`src/rtl/lsu_pkg.sv`:
```
`default_nettype none
// ============================================================================
// Module      : lsu_pkg
// Description : Shared types and encodings for the load/store sequencer.
//               FSM state enum, load/store funct3 codes (matching the main
//               decoder), access-size codes, fault causes and a helper that
//               flags legal load encodings.
// Revision    : 1.0 - initial release
// ============================================================================
package lsu_pkg;

  typedef enum logic [2:0] {
    S_IDLE = 3'd0,
    S_REQ  = 3'd1,
    S_WAIT = 3'd2,
    S_DONE = 3'd3,
    S_ERR  = 3'd4
  } lsu_state_e;

  // Load funct3
  localparam logic [2:0] LD_LB  = 3'b000;
  localparam logic [2:0] LD_LH  = 3'b001;
  localparam logic [2:0] LD_LW  = 3'b010;
  localparam logic [2:0] LD_LBU = 3'b100;
  localparam logic [2:0] LD_LHU = 3'b101;

  // Store funct3[1:0]
  localparam logic [1:0] ST_SB = 2'b00;
  localparam logic [1:0] ST_SH = 2'b01;
  localparam logic [1:0] ST_SW = 2'b10;

  // Access size, taken from funct3[1:0] for both directions
  localparam logic [1:0] SIZE_BYTE = 2'b00;
  localparam logic [1:0] SIZE_HALF = 2'b01;
  localparam logic [1:0] SIZE_WORD = 2'b10;

  // fault_cause codes
  localparam logic [1:0] FAULT_NONE     = 2'b00;
  localparam logic [1:0] FAULT_MISALIGN = 2'b01;
  localparam logic [1:0] FAULT_TIMEOUT  = 2'b10;
  localparam logic [1:0] FAULT_ILLEGAL  = 2'b11;

  function automatic logic load_legal(input logic [2:0] f3);
    logic ok;
    ok = 1'b0;
    case (f3)
      LD_LB, LD_LH, LD_LW, LD_LBU, LD_LHU: ok = 1'b1;
      default:                             ok = 1'b0;
    endcase
    return ok;
  endfunction

endpackage
`default_nettype wire

```
`src/rtl/lsu_ctrl_if.sv`:
```
`default_nettype none
// ============================================================================
// Module      : lsu_ctrl_if
// Description : Data-memory bus between the load/store sequencer (master)
//               and data memory (slave).
//               mem_req/mem_we/mem_addr/mem_be/mem_wdata : request channel
//               mem_gnt                                   : request accepted
//               mem_rvalid/mem_rdata                      : read response
// Revision    : 1.0 - initial release
// ============================================================================
interface lsu_ctrl_if;

  logic        mem_req;
  logic        mem_we;
  logic [31:0] mem_addr;
  logic [3:0]  mem_be;
  logic [31:0] mem_wdata;
  logic        mem_gnt;
  logic        mem_rvalid;
  logic [31:0] mem_rdata;

  modport master (
    output mem_req, mem_we, mem_addr, mem_be, mem_wdata,
    input  mem_gnt, mem_rvalid, mem_rdata
  );

  modport slave (
    input  mem_req, mem_we, mem_addr, mem_be, mem_wdata,
    output mem_gnt, mem_rvalid, mem_rdata
  );

endinterface
`default_nettype wire

```
`src/rtl/lsu_align.sv`:
```
`default_nettype none
// ============================================================================
// Module      : lsu_align
// Description : Combinational byte-lane steering for the sequencer.
//               Store side : st_size/st_off/st_data -> st_be, st_wdata
//                            (byte enables and lane-replicated data)
//               Load side  : ld_funct3/ld_off/ld_rdata -> ld_result
//                            (byte/half extraction, sign/zero extension)
// Revision    : 1.0 - initial release
// ============================================================================
module lsu_align (
  input  logic [1:0]  st_size,
  input  logic [1:0]  st_off,
  input  logic [31:0] st_data,
  output logic [3:0]  st_be,
  output logic [31:0] st_wdata,
  input  logic [2:0]  ld_funct3,
  input  logic [1:0]  ld_off,
  input  logic [31:0] ld_rdata,
  output logic [31:0] ld_result
);
  import lsu_pkg::*;

  logic [7:0]  w_byte;
  logic [15:0] w_half;

  // Store direction. Data is replicated on every lane so memory can pick
  // whichever lanes the byte enables select.
  always_comb begin
    st_be    = 4'b1111;
    st_wdata = st_data;
    case (st_size)
      SIZE_BYTE: begin
        st_be    = 4'b0001 << st_off;
        st_wdata = {4{st_data[7:0]}};
      end
      SIZE_HALF: begin
        st_be    = st_off[1] ? 4'b1100 : 4'b0011;
        st_wdata = {2{st_data[15:0]}};
      end
      default: begin
        st_be    = 4'b1111;
        st_wdata = st_data;
      end
    endcase
  end

  // Load direction
  always_comb begin
    w_byte = ld_rdata[7:0];
    case (ld_off)
      2'd0:    w_byte = ld_rdata[7:0];
      2'd1:    w_byte = ld_rdata[15:8];
      2'd2:    w_byte = ld_rdata[23:16];
      default: w_byte = ld_rdata[31:24];
    endcase
    w_half = ld_off[1] ? ld_rdata[31:16] : ld_rdata[15:0];

    ld_result = ld_rdata;
    case (ld_funct3)
      LD_LB:   ld_result = {{24{w_byte[7]}}, w_byte};
      LD_LH:   ld_result = {{16{w_half[15]}}, w_half};
      LD_LBU:  ld_result = {24'h0, w_byte};
      LD_LHU:  ld_result = {16'h0, w_half};
      default: ld_result = ld_rdata;
    endcase
  end

endmodule
`default_nettype wire

```
`src/rtl/lsu_ctrl.sv`:
```
`default_nettype none
// ============================================================================
// Module      : lsu_ctrl
// Description : Load/store sequencer between execute stage and data memory.
//               Runs a req/gnt/rvalid handshake, stalls the core while an
//               access is in flight, and faults on misaligned, illegal-size
//               or timed-out accesses.
//   clk, reset           : clock, asynchronous active-high reset
//   load_en, store_en    : access request from execute (load wins if both)
//   load_ctrl/store_ctrl : size codes (funct3)
//   addr, store_data     : effective byte address, rs2 value
//   stall                : hold PC/pipeline inputs
//   done, load_data      : access complete, extended load result
//   fault, fault_cause   : access aborted, 01 misalign/10 timeout/11 size
//   bus                  : data-memory bus (master side)
// Revision    : 1.0 - initial release
// ============================================================================
module lsu_ctrl #(
  parameter int TIMEOUT_CYCLES = 16
) (
  input  logic        clk,
  input  logic        reset,
  input  logic        load_en,
  input  logic        store_en,
  input  logic [2:0]  load_ctrl,
  input  logic [1:0]  store_ctrl,
  input  logic [31:0] addr,
  input  logic [31:0] store_data,
  output logic        stall,
  output logic        done,
  output logic [31:0] load_data,
  output logic        fault,
  output logic [1:0]  fault_cause,
  lsu_ctrl_if.master  bus
);
  import lsu_pkg::*;

  localparam int              CNT_W    = $clog2(TIMEOUT_CYCLES);
  localparam logic [CNT_W-1:0] CNT_LAST = CNT_W'(TIMEOUT_CYCLES - 1);

  lsu_state_e       r_state;
  lsu_state_e       w_next;
  logic [CNT_W-1:0] r_cnt;

  logic        r_mem_req;
  logic        r_mem_we;
  logic [31:0] r_mem_addr;
  logic [3:0]  r_mem_be;
  logic [31:0] r_mem_wdata;
  logic [2:0]  r_funct3;
  logic [1:0]  r_off;
  logic [31:0] r_load_data;
  logic [1:0]  r_fault_cause;

  logic        w_access;
  logic        w_we;
  logic [1:0]  w_size;
  logic        w_legal;
  logic        w_misalign;
  logic [3:0]  w_be;
  logic [31:0] w_wdata;
  logic [31:0] w_ld_result;
  logic        w_launch;
  logic        w_capture;
  logic        w_to_err;
  logic [1:0]  w_err_cause;

  // Request decode; a simultaneous load and store is handled as a load
  always_comb begin
    w_access   = load_en | store_en;
    w_we       = store_en & ~load_en;
    w_size     = load_en ? load_ctrl[1:0] : store_ctrl;
    w_legal    = load_en ? load_legal(load_ctrl)
                         : (store_ctrl inside {ST_SB, ST_SH, ST_SW});
    w_misalign = ((w_size == SIZE_HALF) && addr[0]) ||
                 ((w_size == SIZE_WORD) && (addr[1:0] != 2'b00));
  end

  // Store lanes use the live request; load extraction uses the latched
  // funct3/offset because the response arrives after the request cycle.
  lsu_align u_align (
    .st_size   (w_size),
    .st_off    (addr[1:0]),
    .st_data   (store_data),
    .st_be     (w_be),
    .st_wdata  (w_wdata),
    .ld_funct3 (r_funct3),
    .ld_off    (r_off),
    .ld_rdata  (bus.mem_rdata),
    .ld_result (w_ld_result)
  );

  always_ff @(posedge clk or posedge reset) begin
    if (reset) r_state <= S_IDLE;
    else       r_state <= w_next;
  end

  always_comb begin
    w_next      = r_state;
    w_launch    = 1'b0;
    w_capture   = 1'b0;
    w_to_err    = 1'b0;
    w_err_cause = FAULT_NONE;
    case (r_state)
      S_IDLE: begin
        if (w_access) begin
          if (!w_legal) begin
            w_next      = S_ERR;
            w_to_err    = 1'b1;
            w_err_cause = FAULT_ILLEGAL;
          end else if (w_misalign) begin
            w_next      = S_ERR;
            w_to_err    = 1'b1;
            w_err_cause = FAULT_MISALIGN;
          end else begin
            w_next   = S_REQ;
            w_launch = 1'b1;
          end
        end
      end
      S_REQ: begin
        if (bus.mem_gnt) begin
          if (r_mem_we) begin
            w_next = S_DONE;
          end else if (bus.mem_rvalid) begin
            w_next    = S_DONE;
            w_capture = 1'b1;
          end else begin
            w_next = S_WAIT;
          end
        end else if (r_cnt == CNT_LAST) begin
          w_next      = S_ERR;
          w_to_err    = 1'b1;
          w_err_cause = FAULT_TIMEOUT;
        end
      end
      S_WAIT: begin
        if (bus.mem_rvalid) begin
          w_next    = S_DONE;
          w_capture = 1'b1;
        end else if (r_cnt == CNT_LAST) begin
          w_next      = S_ERR;
          w_to_err    = 1'b1;
          w_err_cause = FAULT_TIMEOUT;
        end
      end
      S_DONE:  w_next = S_IDLE;
      S_ERR:   w_next = S_IDLE;
      default: w_next = S_IDLE;
    endcase
  end

  // Datapath registers. mem_req is registered from the next state so it is
  // high exactly while the FSM sits in REQ.
  always_ff @(posedge clk or posedge reset) begin
    if (reset) begin
      r_mem_req     <= 1'b0;
      r_mem_we      <= 1'b0;
      r_mem_addr    <= 32'h0;
      r_mem_be      <= 4'h0;
      r_mem_wdata   <= 32'h0;
      r_funct3      <= 3'h0;
      r_off         <= 2'h0;
      r_cnt         <= '0;
      r_load_data   <= 32'h0;
      r_fault_cause <= 2'h0;
    end else begin
      r_mem_req <= (w_next == S_REQ);
      if (w_launch) begin
        r_mem_we    <= w_we;
        r_mem_addr  <= {addr[31:2], 2'b00};
        r_mem_be    <= w_be;
        r_mem_wdata <= w_wdata;
        r_funct3    <= load_en ? load_ctrl : {1'b0, store_ctrl};
        r_off       <= addr[1:0];
        r_cnt       <= '0;
      end else if ((r_state == S_REQ) || (r_state == S_WAIT)) begin
        r_cnt <= r_cnt + 1'b1;
      end
      if (w_capture) r_load_data   <= w_ld_result;
      if (w_to_err)  r_fault_cause <= w_err_cause;
    end
  end

  assign stall = w_access &&
                 ((r_state == S_IDLE) || (r_state == S_REQ) || (r_state == S_WAIT));
  assign done        = (r_state == S_DONE);
  assign fault       = (r_state == S_ERR);
  assign load_data   = r_load_data;
  assign fault_cause = r_fault_cause;

  assign bus.mem_req   = r_mem_req;
  assign bus.mem_we    = r_mem_we;
  assign bus.mem_addr  = r_mem_addr;
  assign bus.mem_be    = r_mem_be;
  assign bus.mem_wdata = r_mem_wdata;

endmodule
`default_nettype wire

```
`src/flat_wrapper.sv`:
```
// flat-port wrapper written by rule: the top's interface ports become plain ports
module lsu_ctrl_flat import lsu_pkg::*;
#(
  parameter int TIMEOUT_CYCLES = 16
)
  (clk, reset, load_en, store_en, load_ctrl, store_ctrl, addr, store_data, stall, done, load_data, fault, fault_cause, bus_mem_req, bus_mem_we, bus_mem_addr, bus_mem_be, bus_mem_wdata, bus_mem_gnt, bus_mem_rvalid, bus_mem_rdata);
  lsu_ctrl_if bus_i ();
  input  logic clk;
  input  logic reset;
  input  logic load_en;
  input  logic store_en;
  input  logic [2:0] load_ctrl;
  input  logic [1:0] store_ctrl;
  input  logic [31:0] addr;
  input  logic [31:0] store_data;
  output logic stall;
  output logic done;
  output logic [31:0] load_data;
  output logic fault;
  output logic [1:0] fault_cause;
  output wire logic [$bits(bus_i.mem_req)-1:0] bus_mem_req;
  output wire logic [$bits(bus_i.mem_we)-1:0] bus_mem_we;
  output wire logic [$bits(bus_i.mem_addr)-1:0] bus_mem_addr;
  output wire logic [$bits(bus_i.mem_be)-1:0] bus_mem_be;
  output wire logic [$bits(bus_i.mem_wdata)-1:0] bus_mem_wdata;
  input wire logic [$bits(bus_i.mem_gnt)-1:0] bus_mem_gnt;
  input wire logic [$bits(bus_i.mem_rvalid)-1:0] bus_mem_rvalid;
  input wire logic [$bits(bus_i.mem_rdata)-1:0] bus_mem_rdata;
  assign bus_mem_req = bus_i.mem_req;
  assign bus_mem_we = bus_i.mem_we;
  assign bus_mem_addr = bus_i.mem_addr;
  assign bus_mem_be = bus_i.mem_be;
  assign bus_mem_wdata = bus_i.mem_wdata;
  assign bus_i.mem_gnt = bus_mem_gnt;
  assign bus_i.mem_rvalid = bus_mem_rvalid;
  assign bus_i.mem_rdata = bus_mem_rdata;
  lsu_ctrl #(.TIMEOUT_CYCLES(TIMEOUT_CYCLES)) u_core (.clk(clk), .reset(reset), .load_en(load_en), .store_en(store_en), .load_ctrl(load_ctrl), .store_ctrl(store_ctrl), .addr(addr), .store_data(store_data), .stall(stall), .done(done), .load_data(load_data), .fault(fault), .fault_cause(fault_cause), .bus(bus_i));
endmodule
```
`config.mk`:
```
export PLATFORM = asap7
export DESIGN_NAME = lsu_ctrl_flat
export DESIGN_NICKNAME = d
export VERILOG_FILES = /design/src/rtl/lsu_pkg.sv /design/src/rtl/lsu_ctrl_if.sv /design/src/rtl/lsu_align.sv /design/src/rtl/lsu_ctrl.sv /design/src/flat_wrapper.sv
export SDC_FILE = /design/constraint.sdc
export NUM_CORES = 1
export LEC_CHECK = 0
export BUFFER_PORTS_ARGS = -buffer_cell BUFx2_ASAP7_75t_R
export CORE_ASPECT_RATIO = 1.5
export CORE_MARGIN = 2
export CORE_UTILIZATION = 54
export CORNER = TC
export CTS_CLUSTER_SIZE = 25
export DETAILED_ROUTE_END_ITERATION = 12
export PLACE_DENSITY = 0.82
export SLEW_MARGIN = 20
export SYNTH_ARGS = -nofsm -noshare
export SYNTH_HDL_FRONTEND = slang
export SYNTH_HIERARCHICAL = 1
export SYNTH_MINIMUM_KEEP_SIZE = 0
export SYNTH_SLANG_ARGS = --single-unit
```
`constraint.sdc`:
```
# times in ps, capacitances in fF
create_clock -name clk -period 468 [get_ports clk]
set_input_delay 140.4 -clock clk [delete_from_list [all_inputs] [get_ports clk]]
set_output_delay 140.4 -clock clk [all_outputs]
set_load 2 [all_outputs]
```
==> results of run 1 <==
per-stage QoR:
stage / instances / util [%] / cell area (sq um) / total power, mW / hold WS, ps
after floorplan: 860 / - / 104.2 / 1.283 / 54.84
after global placement: 1139 / 66.89 / 119.4 / 1.482 / 57.62
after detailed placement: 1139 / 66.89 / 119.4 / 1.491 / 58.29
after CTS: 1171 / 70.11 / 125.1 / 1.810 / 57.85
after global routing: 1171 / 70.11 / 125.1 / 1.863 / 59.01
final: 1171 / 70.11 / 125.1 / 1.805 / 57.22
layer usage:
layer,part of all wire [%],routed length (microns)
M5,6.3,172
M4,13,359
M2,31,846
M6,0,0
M7,0,0
M3,49,1331
worst max-delay path: cells and delay by family (launching register included):
family,cells,cell delay (ps)
simple gates,1,25
buf+inv,2,71
flops,1,90
compound gates,1,22
placed cells by master, fill, tap and decap left out, types with 5 or more instances in the layout:
cell type / Yosys / routed
AND2x2: 41 / 41
AND3x1: 10 / 10
AO21x1: 46 / 46
AO221x1: 27 / 27
AO22x1: 5 / 5
AOI21x1: 6 / 6
BUFx10: 0 / 18
BUFx2: 48 / 211
BUFx3: 11 / 8
BUFx6f: 9 / 6
DFFASRHQNx1: 114 / 114
INVx1: 129 / 128
INVx3: 0 / 5
NAND2x1: 44 / 44
OA211x2: 13 / 13
OA21x2: 118 / 118
OAI21x1: 6 / 6
OR2x2: 6 / 6
OR3x1: 15 / 15
OR4x1: 72 / 72
TIEHIx1: 1 / 114
registers in the layout, indices dropped and copies added, names as in the netlist:
signal,count
u_core/bus.mem_wdata,32
u_core/load_data,32
u_core/bus.mem_addr,30
u_core/bus.mem_be,4
u_core/r_cnt,4
u_core/r_funct3,3
u_core/r_state,3
u_core/fault_cause,2
u_core/r_off,2
u_core/bus.mem_req,1
u_core/bus.mem_we,1
report_power, final:
| part | internal [mW] | switching, mW |
|---|---|---|
| registers | 0.505 | 0.0697 |
| clock network | 0.169 | 0.153 |
| logic | 0.449 | 0.460 |
| total | 1.12 | 0.682 |
final cells by class:
class	instances	area, sq um	share of cell area [%]
multi-input cells	431	44.43	35.51
well taps	120	3.499	2.797
tie cells	116	5.074	4.055
clock inverters	15	2.377	1.900
repair buffers	227	17.36	13.88
flip-flops and latches	114	43.22	34.54
clock buffers	17	3.368	2.692
inverters	131	5.788	4.626
kinds of logic after synthesis:
group / Yosys count / share of synthesized area, %
AOI/OAI and AO/OA: 232 / 25.75
DFF: 114 / 43.54
other: 2 / 0.08813
buffers and inverters: 199 / 11.62
and+or+nand+nor: 197 / 18.68
xor gates and xnor gates: 2 / 0.3231
path summary, 6_finish.rpt:
path / endpoint / depth (start not counted) / startpoint
setup / recovery: stall / 4 / u_core/r_state[2]$_DFF_PP0_
hold / removal: u_core/fault_cause[1]$_DFFE_PP0P_ / 1 / u_core/fault_cause[1]$_DFFE_PP0P_
setup reg to reg: u_core/bus.mem_addr[7]$_DFFE_PP0P_ / 5 / u_core/r_state[2]$_DFF_PP0_
hold reg to reg: u_core/fault_cause[1]$_DFFE_PP0P_ / 1 / u_core/fault_cause[1]$_DFFE_PP0P_
max in group asynchronous: u_core/bus.mem_be[3]$_DFFE_PP0P_ / 3 / reset
min in group asynchronous: u_core/load_data[24]$_DFFE_PP0P_ / 2 / reset
==> metrics.yaml, run 1 <==
outcome:
  outcome: "complete, no violations"
timing:
  fin_ws_ps: 35.63
  worst_slew_pin_slew_ps: 187.4
  max-slew-margin-rel_pct: 41.44
  fin_crit_sh_pct: 92.39
  final_hold_viol_count: 0
  grt_setup_unrepaired: "false"
  tns_ps: 0
  clock.fmax_ghz: 2.313
  fin_skew_ps: 5.319
  finalSetupViolations: 0
  slew_violations: 0
  finalCriticalPeriod_ps: 432.4
synth:
  yosys_register_bits: 114
  syn_avg_cell_area_sq_um: 0.1331
  synth_top_area_share_pct: 43.54
  synthTopCellsByCount: "INVx1, OA21x2, DFFASRHQNx1, OR4x1, BUFx2"
  synthArstFlopShare_pct: 100.0
  synth_top_area_cell: "DFFASRHQNx1"
  yosys_warnings: 34
  synth_area_sq_um: 99.26
  synth_cell_type_count: 36
  yosysSeqAreaShare_pct: 43.54
  synth_area_leaders: "DFFASRHQNx1, OA21x2, OR4x1"
  ys.flop_type: "DFFASRHQNx1"
  synth_most_common_cell: "INVx1"
  netlist_instances: 746
global_route:
  m4_usage_pct: 5.285
  grt_remaining_overflow: 0
  grt_most_used_layer: "M3"
  grtUsagem3_pct: 20.34
  grt_max_degree: 75
  use_m2_pct: 19.38
  track_usage_pct: 10.06
  grt_pass1_vias: 7524
  grt_pass1_wl_microns: 4045
die:
  die_w_microns: 15.07
  die-area_sq_um: 310.5
  core_sq_um: 178.5
  die_h_microns: 20.60
  start_util_pct: 55.62
  fp-row-count: 60
  io-pin-count: 214
clock_tree:
  cts_buffers: 17
  clk_pin_slew_ps: 16
  cts_buffer_depth: 2
  cts_resized: 0
  cts_root_buffer: "BUFx4"
  holdBufCountCts: 0
  cts_setup_buffers: 0
  cts_max_level: 4
  cts_tree: "done"
  clk_latency_ps: 83
  clock_sinks: 114
routing:
  initialDrtViolationCount: 294
  vias: 8218
  routed_wl_microns: 2709
  drt-wirelength-per-cell_microns: 2.313
  vias_per_cell: 7.018
  dr.pass1.iters: 4
  detail-route-antenna-nets: 0
  drc: 0
power:
  vdd.ir_drop.worst_mv: 6.692
  p_leak_nw: 87.41
  p_per_area_nw_per_um2: 14430
finish:
  drive_above_1_share_pct: 42.91
  n_antenna_cell: 0
  area_delta_synth_final_pct: 26.04
  nets: 1145
  fill_cells: 983
setup_path:
  crit_arrival_ps: 292
  critPathLaunchType: "register"
  slowest_delay_ps: 90
  path_cells: "INVx1, NOR2x1, OA21x2, BUFx2"
  r2r_setup_slack_ps: 110
  slowest_stage: "DFFASRHQNx1"
  worst-setup-path-type: "register to output port"
  crit_path_end_kind: "output port"
  path_max_fanout: 9
  worstPathRequired_ps: 328
place:
  dp.final_hpwl_microns: 2002
  gp_congestion: 0.5785
  port-buffer-count: 211
  place_ws_ps: 42.54
flow_run:
  maxCapViolCount: 0
worst_hold_path:
  hold_path_class: "register to register"
(Power assumes the default switching activity.)
==> run 2, diff against run 1 <==
--- a/config.mk
+++ b/config.mk
@@ -8,11 +8,12 @@
 export BUFFER_PORTS_ARGS = -buffer_cell BUFx2_ASAP7_75t_R
 export CORE_ASPECT_RATIO = 1.5
 export CORE_MARGIN = 2
-export CORE_UTILIZATION = 54
+export CORE_UTILIZATION = 55
 export CORNER = TC
+export CTS_BUF_LIST = BUFx2_ASAP7_75t_R BUFx4_ASAP7_75t_R BUFx8_ASAP7_75t_R
 export CTS_CLUSTER_SIZE = 25
 export DETAILED_ROUTE_END_ITERATION = 12
-export PLACE_DENSITY = 0.82
+export PLACE_DENSITY = 0.84
 export SLEW_MARGIN = 20
 export SYNTH_ARGS = -nofsm -noshare
 export SYNTH_HDL_FRONTEND = slang
==> run 2 against run 1 <==
Critical path type unchanged. Core utilization increased by 0.075 points. First-iteration DRC count increased by 3.7%. Flip-flop and latch count unchanged. Clock-buffer cell count unchanged. Routed wire length decreased by 2.3%. Global-route usage about the same. Combinational power about the same. Critical endpoint unchanged. Die area decreased by 1.4%. Sequential share of layout area increased by 0.30 points. Clock skew decreased by 0.38 ps.
==> metrics.yaml, run 2 (synthesis results as in run 1) <==
die:
  die_h_microns: 20.45
  core_sq_um: 176.7
  die-area_sq_um: 306.1
  fp-row-count: 60
  io-pin-count: 214
  die_w_microns: 14.97
  start_util_pct: 56.17
place:
  port-buffer-count: 211
  place_ws_ps: 41.52
  postPlaceCellArea_sq_um: 119.6
  dp.final_hpwl_microns: 2043
  gp_congestion: 0.5538
routing:
  top_layer_used: "M5"
  wl_m2_microns: 828
  initialDrtViolationCount: 305
  vias: 8159
  detail-route-antenna-nets: 0
  drt-wirelength-per-cell_microns: 2.252
  wl_m4_microns: 321
  wl_m3_microns: 1334
  dr.pass1.iters: 4
  routed_wl_microns: 2648
  drc: 0
  vias_per_cell: 6.938
flow_run:
  maxCapViolCount: 0
setup_path:
  cp.depth: 4
  critPathLaunchType: "register"
  reg2reg_depth: 6
  worstPathRequired_ps: 328
  crit_arrival_ps: 286
  worst-setup-path-type: "register to output port"
  path_cells: "INVx1, NOR2x1, OA21x2, BUFx2"
  path_max_fanout: 9
  slowest_delay_ps: 91
  slowest_stage: "DFFASRHQNx1"
  path_buf_inv: 2
  crit_family: "flip-flops"
  crit_path_end_kind: "output port"
finish:
  drive_above_1_share_pct: 43.18
  fill_cells: 953
  final_cell_mix: "BUFx2, INVx1, OA21x2, DFFASRHQNx1, TIEHIx1"
  area_delta_synth_final_pct: 24.94
  multiInputGateArea_sq_um: 44.43
  nets: 1150
  regArea_sq_um: 43.22
  n_antenna_cell: 0
  postLayoutCellArea_sq_um: 124.0
  layout_commonest_cell: "BUFx2"
clock_tree:
  clk_pin_slew_ps: 17
  cts_resized: 0
  clk_latency_ps: 77
  cts_setup_buffers: 0
  cts_root_buffer: "BUFx4"
  cts_buffers: 17
  cts_tree: "done"
  clock_sinks: 114
  cts_max_level: 4
  cts_buffer_depth: 2
  holdBufCountCts: 0
timing:
  finalSetupViolations: 0
  final_hold_viol_count: 0
  grt_setup_unrepaired: "false"
  hold_ws_ps: 56.61
  tns_ps: 0
  finalCriticalPeriod_ps: 426.5
  fin_ws_ps: 41.50
  max-slew-margin-rel_pct: 43.03
  fin_crit_sh_pct: 91.13
  fin_skew_ps: 4.942
  clock.fmax_ghz: 2.345
  slew_violations: 0
  worst_slew_pin_slew_ps: 182.3
power:
  power.total_mw: 1.753
  internal-power_mw: 1.088
  p_per_area_nw_per_um2: 14130
  vdd.ir_drop.worst_mv: 6.327
  p_leak_nw: 86.20
  p_clk_share_pct: 15.5
  p_switching_uw: 664.6
  netSwitchingFraction_pct: 37.92
  p_comb_share_pct: 51.8
  seqPwrFrac_pct: 32.8
worst_hold_path:
  min_path_cells: 1
  hold_path_class: "register to register"
global_route:
  grt_pass1_vias: 7474
  grt_pass1_wl_microns: 3990
  grt_remaining_overflow: 0
  track_usage_pct: 10.06
  grt_max_degree: 71
outcome:
  outcome: "complete, no violations"
run 2: cell count changes in the layout (fill, tap and decap cells not counted):
cell and delta:
INVx6 -1, INVx5 +1, CKINVDCx5p33 -1, INVx3 -2, BUFx3 +7, INVx2 +3
BUFx8 +16, BUFx10 -18, INVx4 +2, CKINVDCx6p67 -2
run 2: layer usage:
layer	up-vias	global-route usage, %
M4	125	4.989
M5	0	3.903
M2	4383	19.21
M7	-	0
M1	3024	-
M3	627	21.11
M6	0	0
run 2: path summary, 6_finish.rpt:
kind,start,to,slack [ps]
setup / recovery,u_core/r_state[2]$_DFF_PP0_,stall,41
hold / removal,u_core/fault_cause[1]$_DFFE_PP0P_,u_core/fault_cause[1]$_DFFE_PP0P_,57
setup reg to reg,u_core/r_off[1]$_DFFE_PP0P_,u_core/load_data[22]$_DFFE_PP0P_,123
hold reg to reg,u_core/fault_cause[1]$_DFFE_PP0P_,u_core/fault_cause[1]$_DFFE_PP0P_,57
max in group asynchronous,reset,u_core/bus.mem_wdata[29]$_DFFE_PP0P_,315
min in group asynchronous,reset,u_core/bus.mem_addr[10]$_DFFE_PP0P_,84
run 2: layout make-up:
type	instances	area share, %
tie cells	116	4.091
multi-input cells	431	35.82
well taps	120	2.822
inverters	131	4.667
clock inverters	15	1.246
repair buffers	232	14.17
flip-flops and latches	114	34.85
clock buffers	17	2.340
run 2: power by group through the flow:
stage | clock network (mW) | logic (mW) | registers [mW]
after floorplan | 0 | 0.713 | 0.570
after global placement | 0 | 0.902 | 0.579
final | 0.271 | 0.907 | 0.574
after global routing | 0.282 | 0.949 | 0.582
after detailed placement | 0 | 0.909 | 0.581
after CTS | 0.271 | 0.912 | 0.575
run 2: stage by stage:
| step | util, % | std cells |
|---|---|---|
| after floorplan | - | 860 |
| after global placement | 67.66 | 1144 |
| after detailed placement | 67.66 | 1144 |
| after CTS | 70.18 | 1176 |
| after global routing | 70.18 | 1176 |
| final | 70.18 | 1176 |
==> run 3, diff against run 2 <==
--- a/config.mk
+++ b/config.mk
@@ -6,7 +6,6 @@
 export NUM_CORES = 1
 export LEC_CHECK = 0
 export BUFFER_PORTS_ARGS = -buffer_cell BUFx2_ASAP7_75t_R
-export CORE_ASPECT_RATIO = 1.5
 export CORE_MARGIN = 2
 export CORE_UTILIZATION = 55
 export CORNER = TC
==> run 3 against run 2 <==
First-iteration DRC count fell by 31%. Largest power group unchanged. Global-route usage shrank 0.28 points. Critical path depth is the same. Total power is 0.17% lower. Die area shrank 0.71%. Clock skew hardly changed. Highest routed layer unchanged. Routed wire length down 4.5%. Clock power is 1% higher. Critical path type unchanged. Register-to-register slack improved by 3 ps. Core utilization down 0.54 points. Maximum frequency is 0.63% higher. Critical endpoint unchanged. Final cell count shrank 2.3%.
==> metrics.yaml, run 3 (synthesis results as in run 1) <==
clock_tree:
  cts_root_buffer: "BUFx4"
  cts_buffer_depth: 2
  cts_tree: "done"
  clk_latency_ps: 77
  cts_max_level: 4
  cts_buffers: 17
  cts_resized: 0
  clock_sinks: 114
  cts_setup_buffers: 0
  holdBufCountCts: 0
  clk_pin_slew_ps: 15
outcome:
  outcome: "complete, no violations"
timing:
  grt_setup_unrepaired: "false"
  clock.fmax_ghz: 2.359
  fin_skew_ps: 4.905
  fin_crit_sh_pct: 90.56
  final_hold_viol_count: 0
  max-slew-margin-rel_pct: 46.44
  tns_ps: 0
  finalSetupViolations: 0
  slew_violations: 0
  worst_slew_pin_slew_ps: 171.4
  finalCriticalPeriod_ps: 423.8
worst_hold_path:
  hold_path_class: "register to register"
  min_path_cells: 1
finish:
  area_delta_synth_final_pct: 23.81
  drive_above_1_share_pct: 42.91
  n_antenna_cell: 0
  layout_commonest_cell: "BUFx2"
  instances_no_fill: 1149
  final_cell_mix: "BUFx2, INVx1, OA21x2, DFFASRHQNx1, TIEHIx1"
  nets: 1145
setup_path:
  crit_arrival_ps: 283
  worstPathRequired_ps: 328
  crit_path_end_kind: "output port"
  worst-setup-path-type: "register to output port"
  critPathLaunchType: "register"
  reg2reg_depth: 7
  r2r_setup_slack_ps: 125
  path_max_fanout: 9
power:
  p_leak_nw: 85.60
  power.total_mw: 1.750
  p_per_area_nw_per_um2: 14240
  vdd.ir_drop.worst_mv: 4.543
flow_run:
  maxCapViolCount: 0
place:
  dp_cells: 1117
  port-buffer-count: 211
  gp_congestion: 0.5700
  dp.final_hpwl_microns: 1876
die:
  die_w_microns: 17.43
  die-area_sq_um: 303.9
  die_h_microns: 17.43
  fp-row-count: 49
  start_util_pct: 56.25
  core_sq_um: 176.5
  io-pin-count: 214
routing:
  vias_per_cell: 7.105
  initialDrtViolationCount: 209
  vias: 8164
  drt-wirelength-per-cell_microns: 2.200
  routed_wl_microns: 2528
  detail-route-antenna-nets: 0
  drc: 0
  dr.pass1.iters: 5
global_route:
  track_usage_pct: 9.787
  grt_pass1_vias: 7162
  grt_remaining_overflow: 0
  grt_max_degree: 66
  grt_pass1_wl_microns: 3821
[run 3: worst max-delay path: stages, from the launching register on]
cell and delay, ps:
DFFASRHQNx1 88, INVx1 48, NOR2x1 25, OA21x2 23, BUFx2 22
[run 3: power by group]
group,switching (mW),internal [mW],total [mW]
Combinational,0.455,0.446,0.901
Sequential,0.0680,0.506,0.574
Clock,0.117,0.158,0.275
[run 3: per-stage QoR]
step	worst slack, ps	cell area (sq um)	utilization [%]	hold WS (ps)
after floorplan	22.68	104.2	-	54.84
after global placement	41.99	118.5	67.15	56.40
after detailed placement	39.80	118.5	67.15	56.80
after CTS	43.34	122.9	69.64	56.44
after global routing	33.36	122.9	69.64	58.86
final	44.18	122.9	69.64	56.20
[run 3: final cells by class]
class | count | area [sq um]
Fill cell | 945 | 53.57
Multi-Input combinational cell | 431 | 44.43
Sequential cell | 114 | 43.22
Timing Repair Buffer | 227 | 17.13
Inverter | 131 | 5.788
Tie cell | 116 | 5.074
Clock buffer | 23 | 3.747
Tap cell | 98 | 2.858
Clock inverter | 9 | 0.6561
[run 3: path summary, 6_finish.rpt]
check	start	to
setup / recovery	u_core/r_state[2]$_DFF_PP0_	stall
min in group asynchronous	reset	u_core/bus.mem_addr[13]$_DFFE_PP0P_
hold / removal	u_core/fault_cause[1]$_DFFE_PP0P_	u_core/fault_cause[1]$_DFFE_PP0P_
setup reg to reg	u_core/r_funct3[1]$_DFFE_PP0P_	u_core/load_data[22]$_DFFE_PP0P_
max in group asynchronous	reset	u_core/bus.mem_be[1]$_DFFE_PP0P_
hold reg to reg	u_core/fault_cause[1]$_DFFE_PP0P_	u_core/fault_cause[1]$_DFFE_PP0P_
[run 3: routing by layer]
layer | share of wire (%) | vias up | routed length, microns | global-route usage [%]
M4 | 17 | 129 | 428 | 6.322
M2 | 33 | 4295 | 840 | 21.23
M6 | 0 | 0 | 0 | 0
M3 | 44 | 726 | 1121 | 17.42
M1 | - | 3014 | - | -
M5 | 5.4 | 0 | 137 | 3.560
M7 | 0 | - | 0 | 0
